--- config.mk ---
export PLATFORM = ihp-sg13g2
export DESIGN_NAME = ram_arbiter_2p
export DESIGN_NICKNAME = d
export VERILOG_FILES = /design/src/rtl/ram_arb_pkg.sv /design/src/rtl/rr_arb2.sv /design/src/rtl/ram_arbiter_2p.sv
export SDC_FILE = /design/constraint.sdc
export NUM_CORES = 1
export LEC_CHECK = 0
export BUFFER_PORTS_ARGS = -buffer_cell sg13g2_buf_2
export CAP_MARGIN = 30
export CORE_ASPECT_RATIO = 0.8
export CORE_MARGIN = 20
export CORE_UTILIZATION = 27
export DETAILED_ROUTE_END_ITERATION = 10
export GPL_TIMING_DRIVEN = 0
export PLACE_DENSITY = 0.9
export SKIP_CTS_REPAIR_TIMING = 1
export SYNTH_ARGS = -nofsm -noshare
export SYNTH_HDL_FRONTEND = slang
export SYNTH_SLANG_ARGS = --single-unit
--- constraint.sdc ---
create_clock -name clk_i -period 0.8 [get_ports clk_i]
set_input_delay 0.08 -clock clk_i [delete_from_list [all_inputs] [get_ports clk_i]]
set_output_delay 0.08 -clock clk_i [all_outputs]
set_load 0.02 [all_outputs]
--- src/rtl/ram_arb_pkg.sv ---
// ============================================================================
//  Module   : ram_arb_pkg
//  Purpose  : Shared types and constants for the two-port RAM arbiter.
//             WE_WIDTH     - byte-enable width of the shared RAM port.
//             port_e       - requester index (IF = bit 0, DM = bit 1).
//             resp_owner_t - one-hot {dm, if} ownership of a RAM cycle.
//  Revision : 1.0 - initial release
// ============================================================================
`default_nettype none

package ram_arb_pkg;

  localparam int WE_WIDTH = 4;

  // One bit wide so it can index the 2-bit request/grant vectors directly.
  typedef enum logic {
    PORT_IF = 1'b0,
    PORT_DM = 1'b1
  } port_e;

  typedef logic [1:0] resp_owner_t;

endpackage : ram_arb_pkg

`default_nettype wire

--- src/rtl/rr_arb2.sv ---
// ============================================================================
//  Module   : rr_arb2
//  Purpose  : Two-entry round-robin grant logic used when RAM_ARB_RR_EN is
//             defined. A lone requester always wins; on contention the
//             preferred port wins and preference then flips to the loser.
//  Ports    : clk_i  - clock
//             rst_i  - synchronous active-high reset (forces gnt_o to 0)
//             req_i  - requests, indexed by port_e ({dm, if})
//             gnt_o  - one-hot combinational grants, indexed by port_e
//  Revision : 1.0 - initial release
// ============================================================================
`default_nettype none

module rr_arb2
  import ram_arb_pkg::*;
(
  input  logic       clk_i,
  input  logic       rst_i,
  input  logic [1:0] req_i,
  output logic [1:0] gnt_o
);

  // 0 = DM preferred, 1 = IF preferred
  logic prio_q;
  logic prio_d;

  always_comb begin
    gnt_o  = 2'b00;
    prio_d = prio_q;
    if (!rst_i) begin
      if (req_i[PORT_DM] && req_i[PORT_IF]) begin
        if (prio_q) gnt_o[PORT_IF] = 1'b1;
        else        gnt_o[PORT_DM] = 1'b1;
      end else begin
        gnt_o = req_i;
      end
      // Prefer whichever port did not just win.
      if (gnt_o[PORT_DM])      prio_d = 1'b1;
      else if (gnt_o[PORT_IF]) prio_d = 1'b0;
    end
  end

  always_ff @(posedge clk_i) begin
    if (rst_i) prio_q <= 1'b0;
    else       prio_q <= prio_d;
  end

endmodule : rr_arb2

`default_nettype wire

--- src/rtl/ram_arbiter_2p.sv ---
// ============================================================================
//  Module   : ram_arbiter_2p
//  Purpose  : Shares one single-port byte-write RAM between the core's
//             instruction-fetch port (IF, read-only) and data port (DM,
//             read/write). Per-cycle req/gnt arbitration; the winner drives
//             the RAM in the grant cycle and receives rvalid one cycle later.
//  Config   : RAM_ARB_RR_EN - when defined, round-robin arbitration (rr_arb2);
//             otherwise fixed priority DM over IF.
//  Ports    : clk_i, rst_i        - clock, synchronous active-high reset
//             if_req/addr/gnt     - IF request handshake
//             if_rvalid/rdata     - IF response
//             dm_req/we/addr/wdata/gnt - DM request handshake (we=0 is read)
//             dm_rvalid/rdata     - DM response (read data or write ack)
//             ram_we/addr/wdata   - RAM command port
//             ram_rdata_i         - RAM read data, one cycle after address
//  Revision : 1.0 - initial release
// ============================================================================
`default_nettype none

module ram_arbiter_2p
  import ram_arb_pkg::*;
#(
  parameter int ADDR_WIDTH = 10,
  parameter int DATA_WIDTH = 32
) (
  input  logic                  clk_i,
  input  logic                  rst_i,

  input  logic                  if_req_i,
  input  logic [ADDR_WIDTH-1:0] if_addr_i,
  output logic                  if_gnt_o,
  output logic                  if_rvalid_o,
  output logic [DATA_WIDTH-1:0] if_rdata_o,

  input  logic                  dm_req_i,
  input  logic [WE_WIDTH-1:0]   dm_we_i,
  input  logic [ADDR_WIDTH-1:0] dm_addr_i,
  input  logic [DATA_WIDTH-1:0] dm_wdata_i,
  output logic                  dm_gnt_o,
  output logic                  dm_rvalid_o,
  output logic [DATA_WIDTH-1:0] dm_rdata_o,

  output logic [WE_WIDTH-1:0]   ram_we_o,
  output logic [ADDR_WIDTH-1:0] ram_addr_o,
  output logic [DATA_WIDTH-1:0] ram_wdata_o,
  input  logic [DATA_WIDTH-1:0] ram_rdata_i
);

  logic [1:0]  w_req;
  logic [1:0]  w_gnt;
  resp_owner_t resp_owner_q;
  resp_owner_t resp_owner_d;

  always_comb begin
    w_req          = 2'b00;
    w_req[PORT_IF] = if_req_i;
    w_req[PORT_DM] = dm_req_i;
  end

`ifdef RAM_ARB_RR_EN
  rr_arb2 u_rr_arb2 (
    .clk_i (clk_i),
    .rst_i (rst_i),
    .req_i (w_req),
    .gnt_o (w_gnt)
  );
`else
  // Fixed priority: DM wins whenever it requests.
  always_comb begin
    w_gnt = 2'b00;
    if (!rst_i) begin
      if (w_req[PORT_DM])      w_gnt[PORT_DM] = 1'b1;
      else if (w_req[PORT_IF]) w_gnt[PORT_IF] = 1'b1;
    end
  end
`endif

  assign if_gnt_o = w_gnt[PORT_IF];
  assign dm_gnt_o = w_gnt[PORT_DM];

  // Winner drives the RAM; an idle cycle presents an all-zero command.
  always_comb begin
    ram_we_o    = '0;
    ram_addr_o  = '0;
    ram_wdata_o = '0;
    if (w_gnt[PORT_DM]) begin
      ram_we_o    = dm_we_i;
      ram_addr_o  = dm_addr_i;
      ram_wdata_o = dm_wdata_i;
    end else if (w_gnt[PORT_IF]) begin
      ram_addr_o  = if_addr_i;
    end
  end

  // Ownership of the response that the RAM returns next cycle.
  always_comb begin
    resp_owner_d = w_gnt;
  end

  always_ff @(posedge clk_i) begin
    if (rst_i) resp_owner_q <= '0;
    else       resp_owner_q <= resp_owner_d;
  end

  // The response of a grant issued just before reset is dropped: rvalid is
  // masked while reset is asserted, since the owner flop only clears at the
  // edge that ends that cycle.
  assign if_rvalid_o = resp_owner_q[PORT_IF] & ~rst_i;
  assign dm_rvalid_o = resp_owner_q[PORT_DM] & ~rst_i;

  assign if_rdata_o = ram_rdata_i;
  assign dm_rdata_o = ram_rdata_i;

endmodule : ram_arbiter_2p

`default_nettype wire

Word level (Yosys, flattened, before mapping)
Cells that the tools add are included.
{"block": "word_totals", "regBits": 2, "out_inout_bits": 114, "elab_cells": 12}
{"block": "classes", "mux": 8, "n_bitwise": 3}
{"cell": "$mux 32", "n": 1}
{"cell": "$mux 10", "n": 2}
{"cell": "$mux 4", "n": 1}
{"cell": "$mux 1", "n": 3}
{"cell": "$and 1x1->1", "n": 2}
{"cell": "$mux 2", "n": 1}
{"cell": "$not 1->1", "n": 1}

Logic depth before layout (Yosys ltp)
Gate-level depths: netlist of run 1.
{"block": "logic_depth", "word_depth": 5, "mapped_depth": 4, "depth_no_buf": 2}

Worst setup path after synthesis of run 1
OpenSTA, ideal clock, no wires.
{"block": "synth_path", "path_type": "input port to output port", "start": "input port dm_req_i", "end": "output port ram_wdata_o[22]", "arrival_time_ps": 480, "required_ps": 720, "setup_slack_ps": 240, "stages": 4, "n_path_buf": 2, "path_cell_list": "nor2b_2 -> buf_8 -> buf_8 -> and2_1"}
{"block": "synth_via", "elab_chain_cells": 3}
{"element": "from (decl)", "line_no": "ram_arbiter_2p.sv:35", "source": "input logic dm_req_i,"}
{"element": "$mux 1", "line_no": "ram_arbiter_2p.sv:72", "source": "if (w_req[PORT_DM]) w_gnt[PORT_DM] = 1'b1;"}
{"element": "$mux 2", "line_no": "ram_arbiter_2p.sv:71", "source": "if (!rst_i) begin"}
{"element": "named net dm_gnt_o", "line_no": "ram_arbiter_2p.sv:39", "source": "output logic dm_gnt_o,"}
{"element": "$mux 32", "line_no": "ram_arbiter_2p.sv:86", "source": "if (w_gnt[PORT_DM]) begin"}
{"element": "to (decl)", "line_no": "ram_arbiter_2p.sv:45", "source": "output logic [DATA_WIDTH-1:0] ram_wdata_o,"}
The timed path passes the listed nets, and every way through them passes these cells.

Worst setup path after layout of run 1
{"block": "layout_path", "start": "input port dm_req_i", "end": "output port ram_wdata_o[28]"}
{"block": "layout_via", "elab_chain_cells": 3}
{"element": "$mux 1", "line_no": "ram_arbiter_2p.sv:72"}
{"element": "$mux 2", "line_no": "ram_arbiter_2p.sv:71"}
{"element": "$mux 32", "line_no": "ram_arbiter_2p.sv:86"}
Every way passes these cells.

==> results.yml, run 1 <==
status:
  status: "complete, no violations"
yosys:
  syn_inst: 148
  avgSynthCellArea_um2: 9.293
  ys_warn_count: 1
  synth_area_um2: 1375
  ys_seq_area_share_pct: 7.124
  yosys_register_bits: 2
  ys_types: 13
critical_path:
  cpMostUsedCell: "buf_16"
  end_kind: "output port"
  path_class: "in -> out"
  crit_arrival_ps: 710
  cp.buffers_inverters: 6
  path_max_fanout: 8
  crit_path_cell_trace: "buf_16 > nor2b_2 > buf_8 > buf_16 > buf_16 > buf_16 > and2_1 > buf_8"
  crit_slowest_cell: "nor2b_2"
  crit_path_start_kind: "primary input"
  crit_cells: 8
  worst_path_dominant_cell_family: "buffers and inverters"
  worst_ep_required_time_ps: 720
  cpPeakStageDelay_ps: 100
timing:
  hold_viol_final: 0
  worstMarginPinSlew_ps: 151.7
  fmax_mhz: 1269
  fin_crit_sh_pct: 98.52
  slew_viol_final: 0
  hold_slack_ps: 100.9
  final-setup-viol-count: 0
  period_needed_ps: 788.2
  rsz0062_at_grt: "true"
  slew_headroom_pct: 93.95
  drv_fanout: 0
floorplanning:
  tap-cell-count: 0
  die_w_um: 119.8
  fp.coreArea_um2: 4790
  dieArea_um2: 12440
  chipHeight_um: 103.8
  num_io_pins: 206
  row_count: 16
  start_util_pct: 28.71
detailed_routing:
  drt_first_pass_iters: 4
  drt_iter0_drc: 42
  via_per_inst: 4.476
  drt-total-wl_um: 10000
  drc: 0
  wl_metal2_um: 6771
  ant_nets: 0
  metal4_length_um: 183
  drt-wirelength-per-cell_um: 29.94
  vias: 1495
  wl_metal3_um: 3047
place:
  io_buffer_count: 173
  dpl_cell_area_um2: 3010
  routabilityCongestion: 0.5874
  dp_hpwl_um: 9172
layout:
  ff_latch_area_um2: 97.98
  top_register: "resp_owner_q"
  layout-drive-gt1-share_pct: 57.49
  final_nets: 428
  reg_top3: "resp_owner_q (2)"
  area_growth_pct: 144.9
  diodes: 0
  multi_input_area_um2: 678.6
  final_area_um2: 3368
  largest_reg_flops: 2
  fillCellCount: 250
clock_network:
  cts_root_buf: "buf_4"
  clockBufferDepth: 2
  cts_tree: "built"
  numCtsBuffers: 3
  cts.sinks: 2
  ctsHtreeMaxLevel: 1
  clkTransAtPathRegs_ps: 20
pwr:
  finalPower_w: 0.001056
  peakVddDrop_v: 0.004538
  p_leak_nw: 127.2
  cellPowerDensity_nw_per_um2: 313.4
worst_hold_path:
  hold_depth: 2
  hp-class: "in -> reg"
global_routing:
  grt_first_pass_wirelength_um: 12790
  antenna_found_initial: 0
  grt_start_max_net_pins: 9
  grt_overflow_total: 0
  grt_pass1_vias: 1400
  grtUsageTotal_pct: 9.954
run:
  cap_violations: 0
-- cells in the mapped netlist, drive strengths merged --
| cell type | n | share of area [%] |
|---|---|---|
| a21oi | 10 | 6.6 |
| and2 | 36 | 24 |
| buf | 72 | 43 |
| dfrbpq | 2 | 7.1 |
| inv | 1 | 0.40 |
| nand2 | 10 | 5.3 |
| nand3b | 10 | 9.2 |
| nor2b | 4 | 2.9 |
| nor3 | 2 | 1.3 |
| tiehi | 1 | 0.53 |
-- final cells by class --
type                            count  share of cell area (%)
Sequential cell                     2                   2.909
Inverter                            1                  0.1616
Multi-Input combinational cell     72                   20.15
Buffer                             72                   18.16
Timing Repair Buffer              182                   56.90
Tie cell                            2                  0.4310
Clock buffer                        3                   1.293
-- per-layer routing --
metal	part of all wire [%]	track usage (%)	vias up
Metal5	0	0	-
Metal4	1.8	0.3464	0
Metal3	30	11.37	29
Metal2	68	30.64	701
Metal1	-	-	765
-- cells by family after synthesis --
group	count (synthesis)	share of synthesized area, %
DFF	2	7.124
AOI/OAI and AO/OA	10	6.596
and+or+nand+nor	62	42.48
buffers and inverters	73	43.27
other	1	0.5277
-- per-stage QoR --
| stage | cells | utilization, % | setup TNS (ps) | setup WS [ps] |
|---|---|---|---|---|
| 5_1_grt | 334 | 70.30 | -52.91 | -15.27 |
| 3_5_place_dp | 330 | 62.84 | -3859 | -295.4 |
| 4_1_cts | 333 | 63.75 | -3928 | -295.8 |
| 6_report | 334 | 70.30 | 0 | 11.85 |
| 3_3_place_gp | 322 | 61.63 | 0 | 40.41 |
| 2_1_floorplan | 149 | - | 0 | 240.1 |
-- power by group --
part / switching, W / internal (W) / total [W]
Clock: 0.0000389 / 0.000136 / 0.000174
Sequential: 0.000000560 / 0.000140 / 0.000141
Combinational: 0.000357 / 0.000384 / 0.000740
-- path summary, 6_finish.rpt --
kind,from,to,slack [ps]
worst min-delay path,rst_i,resp_owner_q[0]$_SDFF_PP0_,100
worst max-delay path,dm_req_i,ram_wdata_o[28],10
-- cell usage in the layout, fill, tap and decap left out --
cell / count
buf_2: 165
buf_1: 68
and2_1: 34
buf_8: 12
nand2_1: 10
nand3b_1: 10
a21oi_1: 10
buf_4: 8
buf_16: 4
nor2b_1: 3
nor3_1: 2
and2_2: 2
dfrbpq_1: 2
tiehi: 2
nor2b_2: 1
inv_1: 1
Note: power is estimated with default switching activity, not from simulation.
==> inputs of run 2 (changes only) <==
- CELL_PAD_IN_SITES_DETAIL_PLACEMENT: not set -> 0
- CELL_PAD_IN_SITES_GLOBAL_PLACEMENT: not set -> 1
- CORE_UTILIZATION: 27 -> 14
- SLEW_MARGIN: not set -> 20
==> results.yml, run 2 (synthesis gave the netlist of run 1 again) <==
floorplanning:
  start_util_pct: 14.98
  row_count: 22
  fp.coreArea_um2: 9181
  chipHeight_um: 128.7
  die_w_um: 150.8
  dieArea_um2: 19400
  tap-cell-count: 0
  num_io_pins: 206
status:
  status: "complete, but fails checks"
  violations: "setup timing"
timing:
  worstMarginPinSlew_ps: 156.3
  rsz0062_at_grt: "true"
  drv_fanout: 0
  hold_viol_final: 0
  period_needed_ps: 802.4
  slew_viol_final: 0
  final-setup-viol-count: 1
  fmax_mhz: 1246
  slew_headroom_pct: 93.77
  setup_ws_ps: -2.404
  fin_crit_sh_pct: 100.3
detailed_routing:
  drt_iter0_drc: 55
  drt-wirelength-per-cell_um: 28.15
  ant_nets: 0
  drt_first_pass_iters: 4
  vias: 1370
  drt-total-wl_um: 9459
  drc: 0
  via_per_inst: 4.077
pwr:
  finalPower_w: 0.001059
  cellPowerDensity_nw_per_um2: 308.3
  p_leak_nw: 390.3
  peakVddDrop_v: 0.002938
critical_path:
  path_class: "in -> out"
  crit_path_start_kind: "primary input"
  path_max_fanout: 8
  crit_arrival_ps: 720
  crit_start: "dm_req_i"
  worst_ep_required_time_ps: 720
  end_kind: "output port"
  crit_end: "ram_wdata_o[4]"
clock_network:
  numCtsBuffers: 3
  cts.sinks: 2
  ctsHtreeMaxLevel: 1
  cts_root_buf: "buf_4"
  cts_tree: "built"
  clkTransAtPathRegs_ps: 20
  clockBufferDepth: 2
place:
  io_buffer_count: 173
  routabilityCongestion: 0.6066
  dp_hpwl_um: 8796
global_routing:
  grt_overflow_total: 0
  grt_use_metal3_pct: 7.405
  grt_util_metal2_pct: 17.62
  grt_first_pass_wirelength_um: 12050
  busiest_layer: "Metal2"
  metal4_usage_pct: 0
  antenna_found_initial: 0
  grt_start_max_net_pins: 9
  grt_pass1_vias: 1374
  grtUsageTotal_pct: 5.934
layout:
  top_register: "resp_owner_q"
  area_growth_pct: 149.7
  fin_util_pct: 37.41
  fillCellCount: 634
  final_nets: 430
  reg_top3: "resp_owner_q (2)"
  largest_reg_flops: 2
  final_cell_mix: "buf_2 (162), buf_1 (71), and2_1 (35), buf_8 (17)"
  layout_commonest_cell: "buf_2"
  layout-drive-gt1-share_pct: 56.55
  diodes: 0
run:
  cap_violations: 0
worst_hold_path:
  hp-class: "in -> reg"
  hold_depth: 2
## run 2: cell types whose count changed in the layout (fill, tap and decap cells not counted)
cell,before,now
buf_4,8,5
and2_2,2,1
and2_1,34,35
buf_1,68,71
buf_8,12,17
buf_2,165,162
## run 2: worst min-delay path by stage
stage	to	slack, ps	from
finish	resp_owner_q[0]$_SDFF_PP0_	90	rst_i
global route	resp_owner_q[0]$_SDFF_PP0_	90	rst_i
CTS	resp_owner_q[0]$_SDFF_PP0_	110	rst_i
detailed placement	resp_owner_q[0]$_SDFF_PP0_	260	rst_i
global placement	resp_owner_q[0]$_SDFF_PP0_	260	rst_i
floorplan	resp_owner_q[0]$_SDFF_PP0_	140	rst_i
## run 2: critical path, cell delays in order
cell     delay [ps]
buf_16           50
nor2b_2         110
buf_8            90
buf_16           70
buf_16           60
buf_16           60
and2_1          100
buf_8            90
## run 2: cell type report
cell class	count	area, um^2	area share (%)
repair buffers	184	1985	57.79
multi-input cells	72	676.8	19.70
plain buffers	72	611.5	17.80
flip-flops and latches	2	97.98	2.853
clock buffers	3	43.55	1.268
tie cells	2	14.52	0.4226
inverters	1	5.443	0.1585
## run 2: per-layer routing
layer	vias to the layer above	wire (um)
Metal5	-	0
Metal1	771	-
Metal2	589	6347
Metal4	0	54
Metal3	10	3057
## run 2: through the flow
stage / hold WS [ps] / TNS [ps] / setup WS [ps] / cell area [um^2] / instances
after floorplan: 138.1 / 0 / 240.1 / 1383 / 149
after global placement: 264.8 / 0 / 37.88 / 2952 / 322
after detailed placement: 263.6 / -4460 / -299.2 / 3010 / 330
after CTS: 105.4 / -4564 / -303.0 / 3054 / 333
after global routing: 93.30 / -243.2 / -35.12 / 3435 / 336
final: 88.92 / -2.404 / -2.404 / 3435 / 336
## run 2: report_power, final
| part | total, W | switching [W] | internal [W] |
|---|---|---|---|
| logic | 0.000740 | 0.000345 | 0.000395 |
| clock network | 0.000178 | 0.0000424 | 0.000136 |
| registers | 0.000141 | 0.000000495 | 0.000140 |
==> inputs of run 3 (changes only) <==
- REMOVE_ABC_BUFFERS: not set -> 1
==> results.yml, run 3 (synthesis gave the netlist of run 1 again) <==
status:
  status: "complete, but fails checks"
  violations: "setup timing"
floorplanning:
  chipHeight_um: 128.7
  dieArea_um2: 19400
  tap-cell-count: 0
  die_w_um: 150.8
  row_count: 22
  num_io_pins: 206
  fp.coreArea_um2: 9181
  start_util_pct: 14.98
layout:
  final_nets: 309
  final_cell_mix: "buf_2 (81), and2_1 (34), buf_8 (33), buf_1 (16)"
  top_register: "resp_owner_q"
  layout-drive-gt1-share_pct: 58.60
  final_area_um2: 2702
  diodes: 0
  layout_commonest_cell: "buf_2"
  fin_util_pct: 29.43
  reg_top3: "resp_owner_q (2)"
  area_growth_pct: 96.44
  largest_reg_flops: 2
detailed_routing:
  drt-total-wl_um: 8999
  wl_metal3_um: 2964
  via_per_inst: 5.335
  vias: 1147
  drt-wirelength-per-cell_um: 41.86
  drt_first_pass_iters: 4
  drc: 0
  metal4_length_um: 83
  drt_iter0_drc: 68
  ant_nets: 0
  wl_metal2_um: 4890
global_routing:
  grt_pass1_vias: 1149
  grtUsageTotal_pct: 5.501
  antenna_found_initial: 0
  grt_first_pass_wirelength_um: 10610
  grt_start_max_net_pins: 9
  grt_overflow_total: 0
critical_path:
  worst_path_dominant_cell_family: "buffers and inverters"
  worst_ep_required_time_ps: 720
  cpMostUsedCell: "buf_16"
  crit_path_start_kind: "primary input"
  end_kind: "output port"
  path_class: "in -> out"
  crit_path_cell_trace: "buf_16 > buf_16 > buf_16 > nor2b_2 > buf_2 > buf_8 > and2_1 > buf_8"
  cp.buffers_inverters: 6
  cpPeakStageDelay_ps: 130
  crit_arrival_ps: 780
  path_max_fanout: 8
  crit_slowest_cell: "buf_2"
timing:
  setup_ws_ps: -56.61
  period_needed_ps: 856.6
  hold_viol_final: 0
  tns_ps: -1289
  worstMarginPinSlew_ps: 122.7
  fmax_mhz: 1167
  slew_viol_final: 0
  rsz0062_at_grt: "true"
  fin_crit_sh_pct: 107.1
  hold_slack_ps: 160.1
  final-setup-viol-count: 34
  drv_fanout: 0
  slew_headroom_pct: 95.11
pwr:
  p_leak_nw: 436.9
  peakVddDrop_v: 0.001956
  cellPowerDensity_nw_per_um2: 307.9
  finalPower_w: 0.0008318
run:
  cap_violations: 0
place:
  io_buffer_count: 109
  routabilityCongestion: 0.4741
  dpl_cell_area_um2: 1876
  dp_hpwl_um: 7699
clock_network:
  numCtsBuffers: 3
  cts_root_buf: "buf_4"
  cts.sinks: 2
  cts_tree: "built"
  clockBufferDepth: 2
  ctsHtreeMaxLevel: 1
worst_hold_path:
  hp-class: "in -> out"
-- run 3: report_power, final --
part	switching, W	internal [W]	total, W
logic	0.000200	0.000319	0.000519
registers	0.000000569	0.000140	0.000141
clock network	0.0000359	0.000135	0.000172
total	0.000237	0.000594	0.000832
-- run 3: area by class of cell --
class | instances | area [um^2]
Sequential cell | 2 | 97.98
Tie cell | 2 | 14.52
Multi-Input combinational cell | 72 | 684.0
Timing Repair Buffer | 135 | 1856
Clock buffer | 3 | 43.55
Inverter | 1 | 5.443
Fill cell | 646 | 6479
-- run 3: path summary, 6_finish.rpt --
| kind | startpoint | end | cells past startpoint | slack (ps) |
|---|---|---|---|---|
| max | rst_i | ram_wdata_o[15] | 8 | -60 |
| min | ram_rdata_i[7] | if_rdata_o[7] | 0 | 160 |
-- run 3: through the flow --
| stage | std cells | worst slack [ps] |
|---|---|---|
| finish | 215 | -56.61 |
| global route | 215 | -113.7 |
| CTS | 202 | -430.9 |
| detailed placement | 199 | -426.9 |
| global placement | 186 | -415.3 |
| floorplan | 77 | 6.249 |
-- run 3: layer usage --
layer,up-vias,part of all wire (%),global-route usage (%)
Metal1,530,-,-
Metal2,536,54,11.76
Metal3,45,33,7.627
Metal4,36,0.92,0
Metal5,-,12,2.758
